<file path="src/rtl/mac_pfc_tx_ctrl_if.sv">
// Byte-wide frame stream between a client, this controller and the TX MAC.
//   data  : frame byte
//   valid : byte present
//   sof   : first byte of a frame
//   eof   : last byte of a frame
//   ready : sink accepts the byte (qualified by the block's clk_en)
// master drives data/valid/sof/eof; slave drives ready.
interface mac_pfc_tx_ctrl_if;
  logic [7:0] data;
  logic       valid;
  logic       sof;
  logic       eof;
  logic       ready;

  modport master (output data, valid, sof, eof, input ready);
  modport slave  (input data, valid, sof, eof, output ready);
endinterface

</file>
<file path="src/rtl/mac_pfc_tx_ctrl.sv">
// Transmit-side MAC-control generator. Builds 802.3x PAUSE (20 B) or 802.1Qbb
// PFC (34 B) frames (DA/SA/type/opcode/payload; the MAC pads and appends FCS)
// and slots them between client frames on the byte path into the TX MAC.
// Frames go out on any change of xoff_req and, while XOFF holds, every
// refresh_thresh pause quanta.
//   clk, rst        : clock, synchronous active-high reset
//   clk_en          : byte-rate enable, all state holds while low
//   station_addr    : source address, [47:40] sent first
//   pfc_mode        : 0 PAUSE, 1 PFC (captured at frame start)
//   xoff_req/quanta : per-class level request and pause time
//   refresh_thresh  : quanta between refresh frames, 0 disables refresh
//   cl_tx           : client stream in (slave)
//   mac_tx          : stream to MAC (master)
//   pause_busy      : generated frame in progress
//   pause_sent      : pulse after the last generated byte is accepted
module mac_pfc_tx_ctrl #(
  parameter int NUM_CLASSES = 8,
  parameter int PRESCALE    = 64
) (
  input  logic                       clk,
  input  logic                       rst,
  input  logic                       clk_en,
  input  logic [47:0]                station_addr,
  input  logic                       pfc_mode,
  input  logic [NUM_CLASSES-1:0]     xoff_req,
  input  logic [16*NUM_CLASSES-1:0]  quanta,
  input  logic [15:0]                refresh_thresh,
  mac_pfc_tx_ctrl_if.slave           cl_tx,
  mac_pfc_tx_ctrl_if.master          mac_tx,
  output logic                       pause_busy,
  output logic                       pause_sent
);
  localparam int PW = (PRESCALE > 1) ? $clog2(PRESCALE) : 1;

  typedef enum logic {PASS, SEND} state_t;

  // Request state frozen at SEND entry, always padded out to 8 classes.
  typedef struct packed {
    logic             mode;
    logic [7:0]       req;
    logic [7:0]       chg;
    logic [7:0][15:0] q;
  } snap_t;

  state_t                 state;
  snap_t                  snap;
  logic                   pending, in_frame;
  logic [5:0]             byte_cnt;
  logic [15:0]            timer;
  logic [PW-1:0]          presc;
  logic [NUM_CLASSES-1:0] prev_req, chg_acc;

  // Live request padded to 8 classes; change mask covers everything since
  // the last frame so an XON held behind a client frame is still enabled.
  logic [7:0]       req8, chg8;
  logic [7:0][15:0] q8;
  always_comb begin
    req8 = '0;
    chg8 = '0;
    q8   = '0;
    for (int i = 0; i < NUM_CLASSES; i++) begin
      req8[i] = xoff_req[i];
      chg8[i] = chg_acc[i] | (xoff_req[i] ^ prev_req[i]);
      q8[i]   = quanta[16*i +: 16];
    end
  end

  // Triggers. Refresh fires on the tick the timer steps from 1 to 0, so an
  // idle (zero) timer never fires by itself.
  logic presc_wrap, chg_trig, refresh_trig;
  assign presc_wrap   = (presc == PW'(PRESCALE - 1));
  assign chg_trig     = clk_en & (|(xoff_req ^ prev_req));
  assign refresh_trig = clk_en & presc_wrap & (timer == 16'd1) &
                        (|xoff_req) & (refresh_thresh != 16'd0);

  // Generated frame byte at byte_cnt, from the snapshot.
  logic [15:0][7:0] hdr;
  logic [17:0][7:0] pfc_body;
  logic [3:0][7:0]  pause_body;
  logic [7:0][15:0] tfield;
  logic [7:0]       fbyte;
  logic [5:0]       last_idx;
  always_comb begin
    hdr = {48'h0180_C200_0001, station_addr, 16'h8808,
           (snap.mode ? 16'h0101 : 16'h0001)};
    for (int i = 0; i < 8; i++) tfield[i] = snap.req[i] ? snap.q[i] : 16'h0000;
    pause_body   = {tfield[0], 16'h0000};
    pfc_body     = '0;
    pfc_body[16] = snap.req | snap.chg;
    for (int i = 0; i < 8; i++) begin
      pfc_body[15-2*i] = tfield[i][15:8];
      pfc_body[14-2*i] = tfield[i][7:0];
    end
    last_idx = snap.mode ? 6'd33 : 6'd19;
    if (byte_cnt < 6'd16)  fbyte = hdr[4'(6'd15 - byte_cnt)];
    else if (snap.mode)    fbyte = pfc_body[5'(6'd33 - byte_cnt)];
    else                   fbyte = pause_body[2'(6'd19 - byte_cnt)];
  end

  // Stream mux. While a frame is pending outside a client frame the client
  // is stalled and nothing is offered, so a pause beats a new client sof.
  logic hold_off;
  assign hold_off = pending & ~in_frame;
  always_comb begin
    if (state == SEND) begin
      mac_tx.valid = 1'b1;
      mac_tx.data  = fbyte;
      mac_tx.sof   = (byte_cnt == 6'd0);
      mac_tx.eof   = (byte_cnt == last_idx);
      cl_tx.ready  = 1'b0;
    end else begin
      mac_tx.valid = cl_tx.valid & ~hold_off;
      mac_tx.data  = cl_tx.data;
      mac_tx.sof   = cl_tx.sof;
      mac_tx.eof   = cl_tx.eof;
      cl_tx.ready  = mac_tx.ready & ~hold_off;
    end
  end

  logic cl_acc, enter, done;
  assign cl_acc = (state == PASS) & clk_en & cl_tx.valid & mac_tx.ready & ~hold_off;
  assign enter  = (state == PASS) & clk_en & pending & (~in_frame | (cl_acc & cl_tx.eof));
  assign done   = (state == SEND) & clk_en & mac_tx.ready & (byte_cnt == last_idx);

  always_ff @(posedge clk) begin
    if (rst) begin
      state      <= PASS;
      snap       <= '0;
      pending    <= 1'b0;
      in_frame   <= 1'b0;
      byte_cnt   <= '0;
      timer      <= '0;
      presc      <= '0;
      prev_req   <= '0;
      chg_acc    <= '0;
      pause_busy <= 1'b0;
      pause_sent <= 1'b0;
    end else begin
      pause_sent <= done;
      if (clk_en) begin
        prev_req <= xoff_req;
        if (enter) begin
          pending <= 1'b0;
          chg_acc <= '0;
        end else begin
          if (chg_trig | refresh_trig) pending <= 1'b1;
          chg_acc <= chg_acc | (xoff_req ^ prev_req);
        end

        // Timer restarts from a full prescale period when a frame completes.
        if (done) begin
          timer <= (snap.mode ? |snap.req : snap.req[0]) ? refresh_thresh : 16'h0000;
          presc <= '0;
        end else begin
          presc <= presc_wrap ? '0 : presc + 1'b1;
          if (presc_wrap && timer != 16'd0) timer <= timer - 16'd1;
        end

        case (state)
          PASS: begin
            if (cl_acc) in_frame <= (in_frame | cl_tx.sof) & ~cl_tx.eof;
            if (enter) begin
              state      <= SEND;
              pause_busy <= 1'b1;
              byte_cnt   <= '0;
              snap.mode  <= pfc_mode;
              snap.req   <= req8;
              snap.chg   <= chg8;
              snap.q     <= q8;
            end
          end
          SEND: begin
            if (mac_tx.ready) begin
              if (byte_cnt == last_idx) begin
                state      <= PASS;
                pause_busy <= 1'b0;
                byte_cnt   <= '0;
              end else begin
                byte_cnt <= byte_cnt + 6'd1;
              end
            end
          end
          default: state <= PASS;
        endcase
      end
    end
  end
endmodule

</file>
<file path="src/flat_wrapper.sv">
// flat-port wrapper written by rule: the top's interface ports become plain ports
module mac_pfc_tx_ctrl_flat 
#(
  parameter int NUM_CLASSES = 8,
  parameter int PRESCALE    = 64
)
  (clk, rst, clk_en, station_addr, pfc_mode, xoff_req, quanta, refresh_thresh, pause_busy, pause_sent, cl_tx_data, cl_tx_valid, cl_tx_sof, cl_tx_eof, cl_tx_ready, mac_tx_data, mac_tx_valid, mac_tx_sof, mac_tx_eof, mac_tx_ready);
  mac_pfc_tx_ctrl_if cl_tx_i ();
  mac_pfc_tx_ctrl_if mac_tx_i ();
  input  logic clk;
  input  logic rst;
  input  logic clk_en;
  input  logic [47:0] station_addr;
  input  logic pfc_mode;
  input  logic [NUM_CLASSES-1:0] xoff_req;
  input  logic [16*NUM_CLASSES-1:0] quanta;
  input  logic [15:0] refresh_thresh;
  output logic pause_busy;
  output logic pause_sent;
  input wire logic [$bits(cl_tx_i.data)-1:0] cl_tx_data;
  input wire logic [$bits(cl_tx_i.valid)-1:0] cl_tx_valid;
  input wire logic [$bits(cl_tx_i.sof)-1:0] cl_tx_sof;
  input wire logic [$bits(cl_tx_i.eof)-1:0] cl_tx_eof;
  output wire logic [$bits(cl_tx_i.ready)-1:0] cl_tx_ready;
  output wire logic [$bits(mac_tx_i.data)-1:0] mac_tx_data;
  output wire logic [$bits(mac_tx_i.valid)-1:0] mac_tx_valid;
  output wire logic [$bits(mac_tx_i.sof)-1:0] mac_tx_sof;
  output wire logic [$bits(mac_tx_i.eof)-1:0] mac_tx_eof;
  input wire logic [$bits(mac_tx_i.ready)-1:0] mac_tx_ready;
  assign cl_tx_i.data = cl_tx_data;
  assign cl_tx_i.valid = cl_tx_valid;
  assign cl_tx_i.sof = cl_tx_sof;
  assign cl_tx_i.eof = cl_tx_eof;
  assign cl_tx_ready = cl_tx_i.ready;
  assign mac_tx_data = mac_tx_i.data;
  assign mac_tx_valid = mac_tx_i.valid;
  assign mac_tx_sof = mac_tx_i.sof;
  assign mac_tx_eof = mac_tx_i.eof;
  assign mac_tx_i.ready = mac_tx_ready;
  mac_pfc_tx_ctrl #(.NUM_CLASSES(NUM_CLASSES), .PRESCALE(PRESCALE)) u_core (.clk(clk), .rst(rst), .clk_en(clk_en), .station_addr(station_addr), .pfc_mode(pfc_mode), .xoff_req(xoff_req), .quanta(quanta), .refresh_thresh(refresh_thresh), .cl_tx(cl_tx_i), .mac_tx(mac_tx_i), .pause_busy(pause_busy), .pause_sent(pause_sent));
endmodule
</file>
<file path="config.mk">
export PLATFORM = asap7
export DESIGN_NAME = mac_pfc_tx_ctrl_flat
export DESIGN_NICKNAME = d
export VERILOG_FILES = /design/src/rtl/mac_pfc_tx_ctrl_if.sv /design/src/rtl/mac_pfc_tx_ctrl.sv /design/src/flat_wrapper.sv
export SDC_FILE = /design/constraint.sdc
export NUM_CORES = 1
export LEC_CHECK = 0
export ABC_AREA = 1
export BUFFER_PORTS_ARGS = -buffer_cell BUFx2_ASAP7_75t_R
export CAP_MARGIN = 20
export CORE_AREA = 1 1 21.3 21.5
export CORNER = TC
export DETAILED_ROUTE_END_ITERATION = 16
export DIE_AREA = 0 0 22.3 22.5
export PLACE_DENSITY = 0.64
export SYNTH_ARGS = -nofsm -noshare
export SYNTH_HDL_FRONTEND = slang
export SYNTH_SLANG_ARGS = --single-unit
</file>
<file path="constraint.sdc">
# times in ps, capacitances in fF
create_clock -name clk -period 440 [get_ports clk]
set_input_delay 22 -clock clk [delete_from_list [all_inputs] [get_ports clk]]
set_output_delay 22 -clock clk [all_outputs]
set_load 10 [all_outputs]
</file>
* Word-level counts from Yosys, hierarchy flattened
Cells that the tools add are included.
Word-level totals: flip-flop bits (word level) 194, output and inout bits 14, word-level logic and storage cells 141
Operators by class: $add $sub $neg 6, order comparisons 4, eq/ne operators 6, muxes and demuxes 44, bitwise gates (word level) 45, reductions and logical operators 15
Operator list (count):
- $mux 16 | 11
- $mux 8 | 7
- $bmux 8 s5 | 1
- $mux 6 | 6
- $bmux 8 s4 | 1
- $reduce_bool 16->1 | 2
- $reduce_or 8->1 | 3
- $and 1x1->1 | 19
- $bmux 8 s2 | 1
- $eq 16x1->1 const B | 1
- $or 8x8->8 | 2
- $sub 16x1->16 const B | 1
- $mux 1 | 13
- $add 6x1->6 const B | 2
- $pmux 6 s2 | 1
- $or 1x1->1 | 11
- $mux 9 | 1
- $reduce_and 3->1 | 3
- $xor 1x1->1 | 8
- $xor 8x8->8 | 1
- $eq 6x6->1 | 1
- $eq 6x6->1 const B | 1
- $logic_not 6->1 | 1
- $lt 5x6->1 const B | 1
- 14 further kinds | 21

* Depth between registers and ports, before layout
Gate-level depths: netlist of the first run.
word-level depth 10, gate-level depth with buffers 12, gate-level depth less buffers 10

* Worst setup path after synthesis of the first run
Ideal clock, no wire load.
kind flip-flop to output port, start point register u_core.byte_cnt[2], end point output mac_tx_data[3], arrival time 309.0 ps, required time 418.0 ps, path slack 109.0 ps, stages on the path, launching flop included 10, buffers on the path 2, cell sequence DFFHQNx1 BUFx3 BUFx2 NAND3x1 XOR2x2 INVx1 OAI21x1 OAI21x1 AOI21x1 OAI21x1
Between the ends: longest elaborated chain between the ends 6, elaborated cells on any way between the ends 10, those cells by class add/sub: 2; order compare: 1; mux: 7
RTL lines:
- from (decl) | RTL line mac_pfc_tx_ctrl.sv:48 | logic [5:0] byte_cnt;
- from (signal assigned) | RTL line mac_pfc_tx_ctrl.sv:179 | byte_cnt <= byte_cnt + 6'd1;
- $sub 1x5->5 | RTL line mac_pfc_tx_ctrl.sv:96 | else if (snap.mode) fbyte = pfc_body[5'(6'd33 - byte_cnt)];
- $bmux 8 s5 | RTL line mac_pfc_tx_ctrl.sv:96
- $mux 8 (not written as such) | RTL line mac_pfc_tx_ctrl.sv:96
- $mux 8 | RTL line mac_pfc_tx_ctrl.sv:96
- $mux 8 (*) | RTL line mac_pfc_tx_ctrl.sv:95 | if (byte_cnt < 6'd16) fbyte = hdr[4'(6'd15 - byte_cnt)];
- $mux 8 (*) | RTL line mac_pfc_tx_ctrl.sv:105 | if (state == SEND) begin
- to (decl) | RTL line flat_wrapper.sv:25 | output wire logic [$bits(mac_tx_i.data)-1:0] mac_tx_data;
Mark *: on every way between the ends. The rest lies on a longest branch, timed or not. The select of a mux whose other input is x is not followed.

* Final worst setup path of the first run
start point register u_core.byte_cnt[0], end point output mac_tx_data[2]
Between the ends: longest elaborated chain between the ends 6, elaborated cells on any way between the ends 13, those cells by class add/sub: 3; order compare: 1; mux: 9
RTL lines (RTL line):
- $sub 1x5->5 / $sub 2x2->2 (equally long branches) | mac_pfc_tx_ctrl.sv:96, mac_pfc_tx_ctrl.sv:97
- $bmux 8 s5 / $bmux 8 s2 (equally long branches) | mac_pfc_tx_ctrl.sv:96, mac_pfc_tx_ctrl.sv:97
- $mux 8 (on tied branches) | mac_pfc_tx_ctrl.sv:96, mac_pfc_tx_ctrl.sv:97
- $mux 8 | mac_pfc_tx_ctrl.sv:96
- $mux 8 (*) | mac_pfc_tx_ctrl.sv:95
- $mux 8 (*) | mac_pfc_tx_ctrl.sv:105
Marked as above.

==> results of run 1 <==
==> power by group through the flow <==
stage	clock network [mW]	logic, mW	registers (mW)
after floorplan	0	0.163	0.590
after global placement	0	0.200	0.594
after detailed placement	0	0.200	0.594
after CTS	0.457	0.247	0.575
after global routing	0.472	0.296	0.575
final	0.453	0.284	0.574
==> per-layer routing <==
metal  global-route usage [%]  vias up  routed length [um]
M1                          -     5658                   -
M2                       25.0     7465                1820
M3                       19.0      719                2150
M4                       2.39      108                 352
M5                       2.64        2                 126
M6                          0        0                   0
M7                          0        -                   0
==> state kept, by name, summed over array words and instances (netlist names), 6 cells and up <==
name             cells
u_core.snap        145
u_core.presc         6
u_core.timer        16
u_core.chg_acc       8
u_core.byte_cnt      6
u_core.prev_req      8
==> per-stage QoR <==
| step | area [sq um] | power (mW) | instances | worst slack [ps] | TNS (ps) |
|---|---|---|---|---|---|
| after floorplan | 162 | 0.753 | 1255 | 109 | 0 |
| after global placement | 176 | 0.794 | 1575 | 46.2 | 0 |
| after detailed placement | 176 | 0.794 | 1575 | 45.4 | 0 |
| after CTS | 208 | 1.28 | 1940 | 0.341 | 0 |
| after global routing | 224 | 1.34 | 2142 | -1.44 | -3.87 |
| final | 224 | 1.31 | 2142 | 7.11 | 0 |
==> kinds of logic (layout without fill, tap and decap cells) <==
kind of cell	count (synthesis)	after routing	share of synthesized area (%)
AOI/OAI and AO/OA	403	403	27.6
xor gates and xnor gates	17	17	1.69
buffers and inverters	156	893	7.87
DFF	194	194	35.0
and+or+nand+nor	485	485	27.8
==> final timing paths <==
path,cells after the start,slack (ps),start,endpoint
max,12,7,u_core.byte_cnt[0],mac_tx_data[2]
min,5,1,xoff_req[6],u_core.prev_req[6]
max reg2reg,10,37,u_core.byte_cnt[4],u_core.timer[6]
min reg2reg,1,52,u_core.pause_busy,u_core.pause_busy
==> layout make-up <==
| class | instances | area (sq um) | area share, % |
|---|---|---|---|
| clock buffers | 19 | 4.24 | 1.89 |
| well taps | 150 | 4.37 | 1.95 |
| repair buffers | 782 | 59.7 | 26.6 |
| inverters | 79 | 3.78 | 1.68 |
| clock inverters | 13 | 2.35 | 1.05 |
| flip-flops and latches | 194 | 56.6 | 25.3 |
| multi-input cells | 905 | 93.0 | 41.5 |
==> critical path, delay by kind of cell (launching register included) <==
| kind | cells | cell delay [ps] |
|---|---|---|
| DFF | 1 | 64 |
| and+or+nand+nor | 4 | 71 |
| buffers and inverters | 3 | 81 |
| AOI/OAI and AO/OA | 5 | 83 |
==> placed cells by master, fill, tap and decap left out, types with 6 or more instances in the layout <==
cell type and instances:
OAI22x1 18, XNOR2x2 9, AOI21x1 89, AND3x1 39, NAND2x2 7, AO22x1 15, OR4x1 7, AND2x2 72
BUFx3 29, AO32x1 6, BUFx2 731, NAND2x1 70, OAI21x1 62, AO21x2 95, INVx1 63, XOR2x2 8
DFFHQNx1 190, AO21x1 83, BUFx6f 14, INVx2 12, NAND3x1 22, NOR2x1 191, OA21x2 15, OR3x1 25
OR2x2 29, AOI211x1 9, NOR2x2 9, BUFx10 17
==> repair_timing <==
item                                   4_1_cts  5_1_grt
setup endpoints to repair                    8        8
endpoints found under the hold margin      171      105
gates cloned                                 0        2
hold buffers                               324      186
setup buffers                                9       14
pin swaps                                    3        9
gates resized for setup                     21       30
==> impl_metrics.csv, run 1 <==
group,metric,value,unit
critical_path,worstSetupPathType,"reg2out",
detailed_routing,drtPass1Iterations,4,
clocking,h-tree-depth,4,
power,power.density,5850,mW/mm^2
cells_and_area,drive_gt1_share,54.8,%
detailed_routing,postRouteAntennaNets,0,
global_route,grt_pass1_vias,12600,
sta,slew_headroom,48.7,%
critical_path,max_stage_delay,64,ps
critical_path,cpMostUsedCell,"AOI21x1",
yosys,ys.flop_type,"DFFHQNx1",
power,p_sw,0.377,mW
critical_path,required,418,ps
yosys,yosysSeqAreaShare,35.0,%
sta,skew,7.68,ps
cells_and_area,fill_cells,2105,
power,peakVddDrop,3210,uV
cells_and_area,post-route-util,54.7,%
global_route,overflow,0,
sta,fin_crit_sh,98.4,%
sta,max_freq,2310,MHz
global_route,grt_use_total,10.0,%
sta,rsz0062_at_grt,"yes",
sta,slew_viol_final,0,
power,leakage,225,nW
yosys,synth_nets,1471,
yosys,synth_top_area_share,35.0,%
floorplanning,ios,230,
critical_path,worst-path-max-fanout,39,
sta,worst_slew_pin_slew,164,ps
sta,whs,1.35,ps
floorplanning,core_region_area,410,sq um
placement,portBuffers,229,
detailed_routing,num_vias,14000,
placement,dpl.hpwl,3.06,mm
critical_path,crit_arrival,411,ps
critical_path,crit_path_start_kind,"flip-flop",
clocking,clkTransAtPathRegs,19,ps
cells_and_area,n_antenna_cell,0,
power,power_frac_clock,34.5,%
clocking,cts_root_buffer,"BUFx4",
yosys,avgSynthCellArea,0.129,sq um
hold_path,hold_path_class,"in2reg",
yosys,yosysMostFrequentCell,"NOR2x1",
run,drv_cap,0,
global_route,grt_pass1_wl,6.47,mm
yosys,yosysWarnings,1,
power,internal-power,0.934,mW
power,seqPwrFrac,43.8,%
detailed_routing,drc,0,
detailed_routing,wirelength,4.44,mm
yosys,synth_area_leaders,"DFFHQNx1 (35%), NOR2x1 (11%), AOI21x1 (6.4%)",
yosys,synth.top_cells.by_count,"NOR2x1 (196), DFFHQNx1 (194), AO21x2 (95)",
critical_path,endpoint_kind,"primary output",
clocking,cts_sinks,194,
yosys,ys_ff_latch,194,
yosys,synth_cell_types,39,
placement,place_congestion,0.586,
yosys,netlist_area,162,sq um
power,comb_power_share,21.6,%
yosys,async_flop_share,0,%
detailed_routing,drtIter0Drc,229,
sta,setup_viol,0,
clocking,cts_buffers,17,
clocking,clk_latency,90,ps
detailed_routing,vias_per_cell,6.51,
run_status,status,"finished, final reports clean",
yosys,netlist.top_cell.by_area,"DFFHQNx1",
sta,hold_violations,0,
sta,layout_min_cycle_time,433,ps
detailed_routing,routedWlPerCell,2.07,um
yosys,netlist_instances,1255,
floorplanning,die_h,22.5,um
critical_path,slowest_stage,"DFFHQNx2",
floorplanning,die_w,22.3,um
cells_and_area,areaGrowthSynthToFinish,38.6,%
critical_path,crit_path_cell_trace,"BUFx6f, BUFx24, NOR2x1, AOI21x1, NOR2x1, NOR2x1, AOI21x1, NAND2x1, AOI21x1, OAI21x1, AOI21x1, BUFx4f",
cells_and_area,nets,2195,
power,swShare,28.8,%
floorplanning,core.rowCount,75,
clocking,cts_tree,"built",
floorplanning,start_util,39.4,%
global_route,grt_max_degree,79,
floorplanning,die_area,502,sq um
clocking,cts_buffer_depth,2,
Power figures use the tool's default switching activity.
==> run 2, diff against run 1 <==
Clock period 440 ps to 410 ps, I/O delays scaled along.
==> impl_metrics.csv, run 2 (synthesis results as in run 1) <==
group,metric,value,unit
detailed_routing,routedWlPerCell,2.10,um
sta,slew_viol_final,0,
sta,setup_viol,8,
global_route,grt_use_total,10.4,%
cells_and_area,register_area,56.6,sq um
floorplanning,core.rowCount,75,
detailed_routing,drc,0,
clocking,h-tree-depth,4,
global_route,grt_pass1_wl,6.70,mm
sta,worst_slew_pin_slew,160,ps
sta,max_freq,2370,MHz
power,power.density,6140,mW/mm^2
cells_and_area,final_common_cell,"BUFx2",
cells_and_area,largest_reg_flops,145,
sta,layout_min_cycle_time,421,ps
sta,hold_violations,0,
sta,setup_ws,-11.5,ps
run_status,violations,"negative setup slack",
cells_and_area,n_antenna_cell,0,
global_route,grt_pass1_vias,12800,
run,drv_cap,0,
detailed_routing,num_vias,14400,
detailed_routing,vias_per_cell,6.57,
detailed_routing,drtIter0Drc,290,
critical_path,crit_path_start_kind,"flip-flop",
floorplanning,core_region_area,410,sq um
cells_and_area,nets,2242,
global_route,grt_max_degree,81,
sta,fin_setup_tns,-80.2,ps
cells_and_area,layout_common_cells,"BUFx2 (765), DFFHQNx1 (190), NOR2x1 (188)",
detailed_routing,postRouteAntennaNets,0,
run_status,status,"complete, but fails checks",
sta,whs,4.00,ps
placement,portBuffers,229,
placement,place_congestion,0.569,
sta,slew_headroom,50.1,%
detailed_routing,wirelength,4.59,mm
power,peakVddDrop,2940,uV
hold_path,hold_path_class,"in2reg",
placement,dpl.hpwl,3.01,mm
sta,skew,8.03,ps
clocking,clk_latency,90,ps
critical_path,endpoint_kind,"primary output",
cells_and_area,multi_input_area,93.3,sq um
floorplanning,start_util,39.4,%
cells_and_area,areaGrowthSynthToFinish,41.7,%
floorplanning,ios,230,
clocking,cts_buffer_depth,2,
sta,fin_crit_sh,103,%
critical_path,worstSetupPathType,"reg2out",
critical_path,worst-path-max-fanout,16,
clocking,cts_buffers,17,
clocking,cts_tree,"built",
cells_and_area,finalInstanceArea,229,sq um
clocking,clkTransAtPathRegs,19,ps
cells_and_area,top_register,"u_core.snap",
critical_path,crit_arrival,401,ps
cells_and_area,fill_cells,2114,
detailed_routing,drtPass1Iterations,4,
power,fin_total_pwr,1.41,mW
floorplanning,die_area,502,sq um
global_route,overflow,0,
floorplanning,die_w,22.3,um
cells_and_area,reg_top3,"u_core.snap: 145 flops, u_core.timer: 16 flops",
clocking,cts_root_buffer,"BUFx4",
critical_path,required,390,ps
power,leakage,233,nW
clocking,cts_sinks,194,
cells_and_area,post-route-util,55.9,%
placement,detailed_place.area,177,sq um
cells_and_area,drive_gt1_share,56.2,%
floorplanning,die_h,22.5,um
sta,rsz0062_at_grt,"yes",
==> run 2: cell count changes in the layout (fill, tap and decap cells not counted), moves of 3 or more <==
cell,previous run,this run
BUFx2,731,765
BUFx6f,14,25
BUFx12f,2,6
BUFx10,17,20
NOR2x1,191,188
NOR2x2,9,12
==> run 2: worst paths after layout <==
check | cells after the start | to | slack (ps) | from
worst max-delay path | 11 | mac_tx_data[5] | -11 | u_core.byte_cnt[0]
worst min-delay path | 5 | u_core.snap[112] | 4 | quanta[112]
worst max register to register | 11 | u_core.snap[101] | 11 | u_core.pending
worst min register to register | 1 | u_core.snap[128] | 52 | u_core.snap[128]
==> run 2: layout make-up <==
class                      instances  area share, %
multi-input combinational        905           40.7
sequential                       194           24.7
tap                              150           1.91
clock buffer                      20           1.80
timing repair buffer             829           28.2
inverter                          79           1.67
clock inverter                    12          0.942
==> run 2: layer usage <==
| metal | track usage [%] | vias up | wire length, um |
|---|---|---|---|
| M6 | 0 | 0 | 0 |
| M7 | 0 | - | 0 |
| M3 | 20.6 | 785 | 2240 |
| M5 | 2.54 | 4 | 128 |
| M1 | - | 5751 | - |
| M4 | 2.89 | 123 | 425 |
| M2 | 24.8 | 7715 | 1800 |
==> run 2: where the power goes <==
part	internal [mW]	switching [mW]	total (mW)
Combinational	0.176	0.147	0.324
Clock	0.229	0.238	0.467
Sequential	0.596	0.0200	0.616
==> run 2: timing repair <==
item / CTS / global route
setup buffers: 20 / 4
hold buffers: 330 / 215
pin swaps: 11 / 14
endpoints found under the setup margin: 9 / 9
gates cloned: 6 / 1
resized for setup: 67 / 16
endpoints found under the hold margin: 172 / 138
==> run 2: critical path, cell delays in order (launching register included) <==
cell,delay (ps)
DFFHQNx2,71
BUFx6f,26
INVx5,13
BUFx6f,32
AOI211x1,32
OAI21x1,24
NAND2x1,13
NAND2x1,15
AOI21x1,12
OAI21x1,19
AOI21x1,17
BUFx6f,26
==> run 2: stage by stage <==
stage,setup WS (ps),cells
finish,-11.5,2189
global route,-32.4,2189
CTS,-15.3,1969
detailed placement,18.5,1582
global placement,21.6,1582
floorplan,80.5,1255
==> run 3, diff against run 2 <==
--- a/constraint.sdc
+++ b/constraint.sdc
@@ -4,2 +4,2 @@
 set_output_delay 20.5 -clock clk [all_outputs]
-set_load 10 [all_outputs]
+set_load 2 [all_outputs]
==> impl_metrics.csv, run 3 (synthesis results as in run 1) <==
group,metric,value,unit
sta,slew_viol_final,0,
global_route,grt_use_total,10.4,%
critical_path,worst-path-max-fanout,19,
power,internal-power,1.02,mW
cells_and_area,largest_reg_flops,145,
cells_and_area,final_cells,2189,
placement,place_congestion,0.574,
sta,layout_min_cycle_time,413,ps
clocking,cts_root_buffer,"BUFx4",
cells_and_area,fill_cells,2087,
cells_and_area,n_antenna_cell,0,
power,power.density,6200,mW/mm^2
detailed_routing,vias_per_cell,6.53,
placement,detailed_place.area,177,sq um
critical_path,crit_path_start_kind,"flip-flop",
hold_path,min_to,"u_core.snap[104]",
hold_path,hold_start,"quanta[104]",
sta,slew_headroom,51.4,%
placement,dpl.hpwl,3.09,mm
detailed_routing,postRouteAntennaNets,0,
floorplanning,start_util,39.4,%
power,comb_power_share,21.0,%
detailed_routing,num_vias,14300,
detailed_routing,routedWlPerCell,2.09,um
cells_and_area,post-route-util,55.4,%
run_status,status,"complete, but fails checks",
cells_and_area,areaGrowthSynthToFinish,40.6,%
sta,fin_crit_sh,101,%
cells_and_area,reg_top3,"u_core.snap: 145 flops, u_core.timer: 16 flops",
global_route,overflow,0,
placement,portBuffers,229,
critical_path,crit_arrival,392,ps
sta,setup_viol,1,
global_route,grt_pass1_vias,12800,
critical_path,reg2reg_slack,18,ps
global_route,grt_max_degree,67,
power,p_sw,0.388,mW
clocking,clk_latency,91,ps
detailed_routing,drc,0,
floorplanning,die_w,22.3,um
clocking,h-tree-depth,4,
power,leakage,228,nW
floorplanning,ios,230,
cells_and_area,finalInstanceArea,227,sq um
hold_path,hold_depth,5,
power,swShare,27.5,%
cells_and_area,layout_common_cells,"BUFx2 (772), NOR2x1 (194), DFFHQNx1 (191)",
critical_path,rr_worst_depth,11,
clocking,clkTransAtPathRegs,20,ps
sta,rsz0062_at_grt,"yes",
clocking,cts_tree,"built",
critical_path,endpoint_kind,"primary output",
cells_and_area,register_area,56.6,sq um
run_status,violations,"negative setup slack",
clocking,cts_buffers,17,
detailed_routing,drtIter0Drc,285,
cells_and_area,final_common_cell,"BUFx2",
sta,hold_violations,0,
detailed_routing,drtPass1Iterations,4,
hold_path,hold_path_class,"in2reg",
clocking,cts_buffer_depth,2,
detailed_routing,wirelength,4.57,mm
sta,worst_slew_pin_slew,155,ps
global_route,grt_pass1_wl,6.67,mm
critical_path,rr_startpoint,"u_core.byte_cnt[2]",
floorplanning,die_h,22.5,um
cells_and_area,top_register,"u_core.snap",
cells_and_area,drive_gt1_share,55.7,%
critical_path,required,390,ps
sta,max_freq,2420,MHz
floorplanning,core_region_area,410,sq um
critical_path,r2r_end,"u_core.timer[14]",
floorplanning,core.rowCount,75,
power,power_frac_clock,35.3,%
critical_path,worstSetupPathType,"reg2out",
power,peakVddDrop,3560,uV
cells_and_area,multi_input_area,92.8,sq um
power,seqPwrFrac,43.7,%
floorplanning,die_area,502,sq um
placement,dp_cells,1589,
clocking,cts_sinks,194,
run,drv_cap,0,
sta,skew,6.93,ps
sta,setup_ws,-2.61,ps
sta,fin_setup_tns,-2.61,ps
cells_and_area,nets,2242,
==> run 3: cell count changes in the layout (fill, tap and decap cells not counted), moves of 2 or more <==
| cell | delta |
|---|---|
| NOR2x2 | -6 |
| BUFx2 | +7 |
| CKINVDCx6p67 | +3 |
| BUFx4f | +2 |
| BUFx6f | -11 |
| BUFx12f | -6 |
| NOR2x1 | +6 |
| BUFx3 | +11 |
| CKINVDCx5p33 | -3 |
| INVx5 | -2 |
| BUFx10 | -2 |
==> run 3: worst max-delay path, stage by stage (launching register included) <==
cell and delay (ps):
DFFHQNx2 64, BUFx3 28, BUFx8 35, AND2x2 27, OR3x1 34, AOI21x1 17
OAI21x1 14, OAI21x1 19, AOI21x1 16, OAI21x1 15, BUFx2 23
==> run 3: repair_timing <==
action                                  in CTS  in global routing
gates cloned                                 2                  0
pin swaps                                    7                  3
endpoints found under the setup margin       8                  8
setup buffers                               18                  4
hold buffers                               330                214
endpoints found under the hold margin      178                144
gates resized for setup                     27                  3
==> run 3: cell type report <==
cell class | instances | area share (%)
multi-input cells | 905 | 40.8
well taps | 150 | 1.92
clock buffers | 23 | 2.11
clock inverters | 9 | 0.956
inverters | 79 | 1.67
flip-flops and latches | 194 | 24.9
repair buffers | 829 | 27.6
==> run 3: worst max path at each step <==
| stage | startpoint | to | slack, ps | depth (start not counted) |
|---|---|---|---|---|
| floorplan | u_core.pending | u_core.snap[100] | 110 | 10 |
| global placement | u_core.byte_cnt[5] | u_core.timer[6] | 37 | 8 |
| detailed placement | u_core.byte_cnt[5] | u_core.timer[6] | 32 | 8 |
| CTS | u_core.byte_cnt[2] | mac_tx_data[6] | -2 | 10 |
| global route | u_core.byte_cnt[0] | mac_tx_data[6] | -18 | 10 |
| finish | u_core.byte_cnt[0] | mac_tx_data[6] | -3 | 10 |
==> run 3: per-layer routing <==
metal / up-vias / global-route usage, % / wire length, um
M7: - / 0 / 0
M6: 0 / 0 / 0
M5: 0 / 2.54 / 123
M4: 121 / 2.47 / 380
M3: 777 / 21.0 / 2260
M2: 7644 / 24.7 / 1800
M1: 5752 / - / -
==> run 3: stage by stage <==
stage,power (mW),worst slack (ps),hold WS (ps)
after floorplan,0.796,110,28.7
final,1.41,-2.61,5.26
after CTS,1.38,-2.09,-47.5
after global placement,0.843,37.0,45.6
after detailed placement,0.843,31.8,45.6
after global routing,1.44,-17.7,-0.300
==> run 3: power groups by stage <==
stage	sequential, mW	clock [mW]	combinational, mW
6_report	0.616	0.498	0.296
5_1_grt	0.617	0.517	0.310
4_1_cts	0.616	0.501	0.262
3_5_place_dp	0.637	0	0.205
3_3_place_gp	0.637	0	0.206
2_1_floorplan	0.633	0	0.163
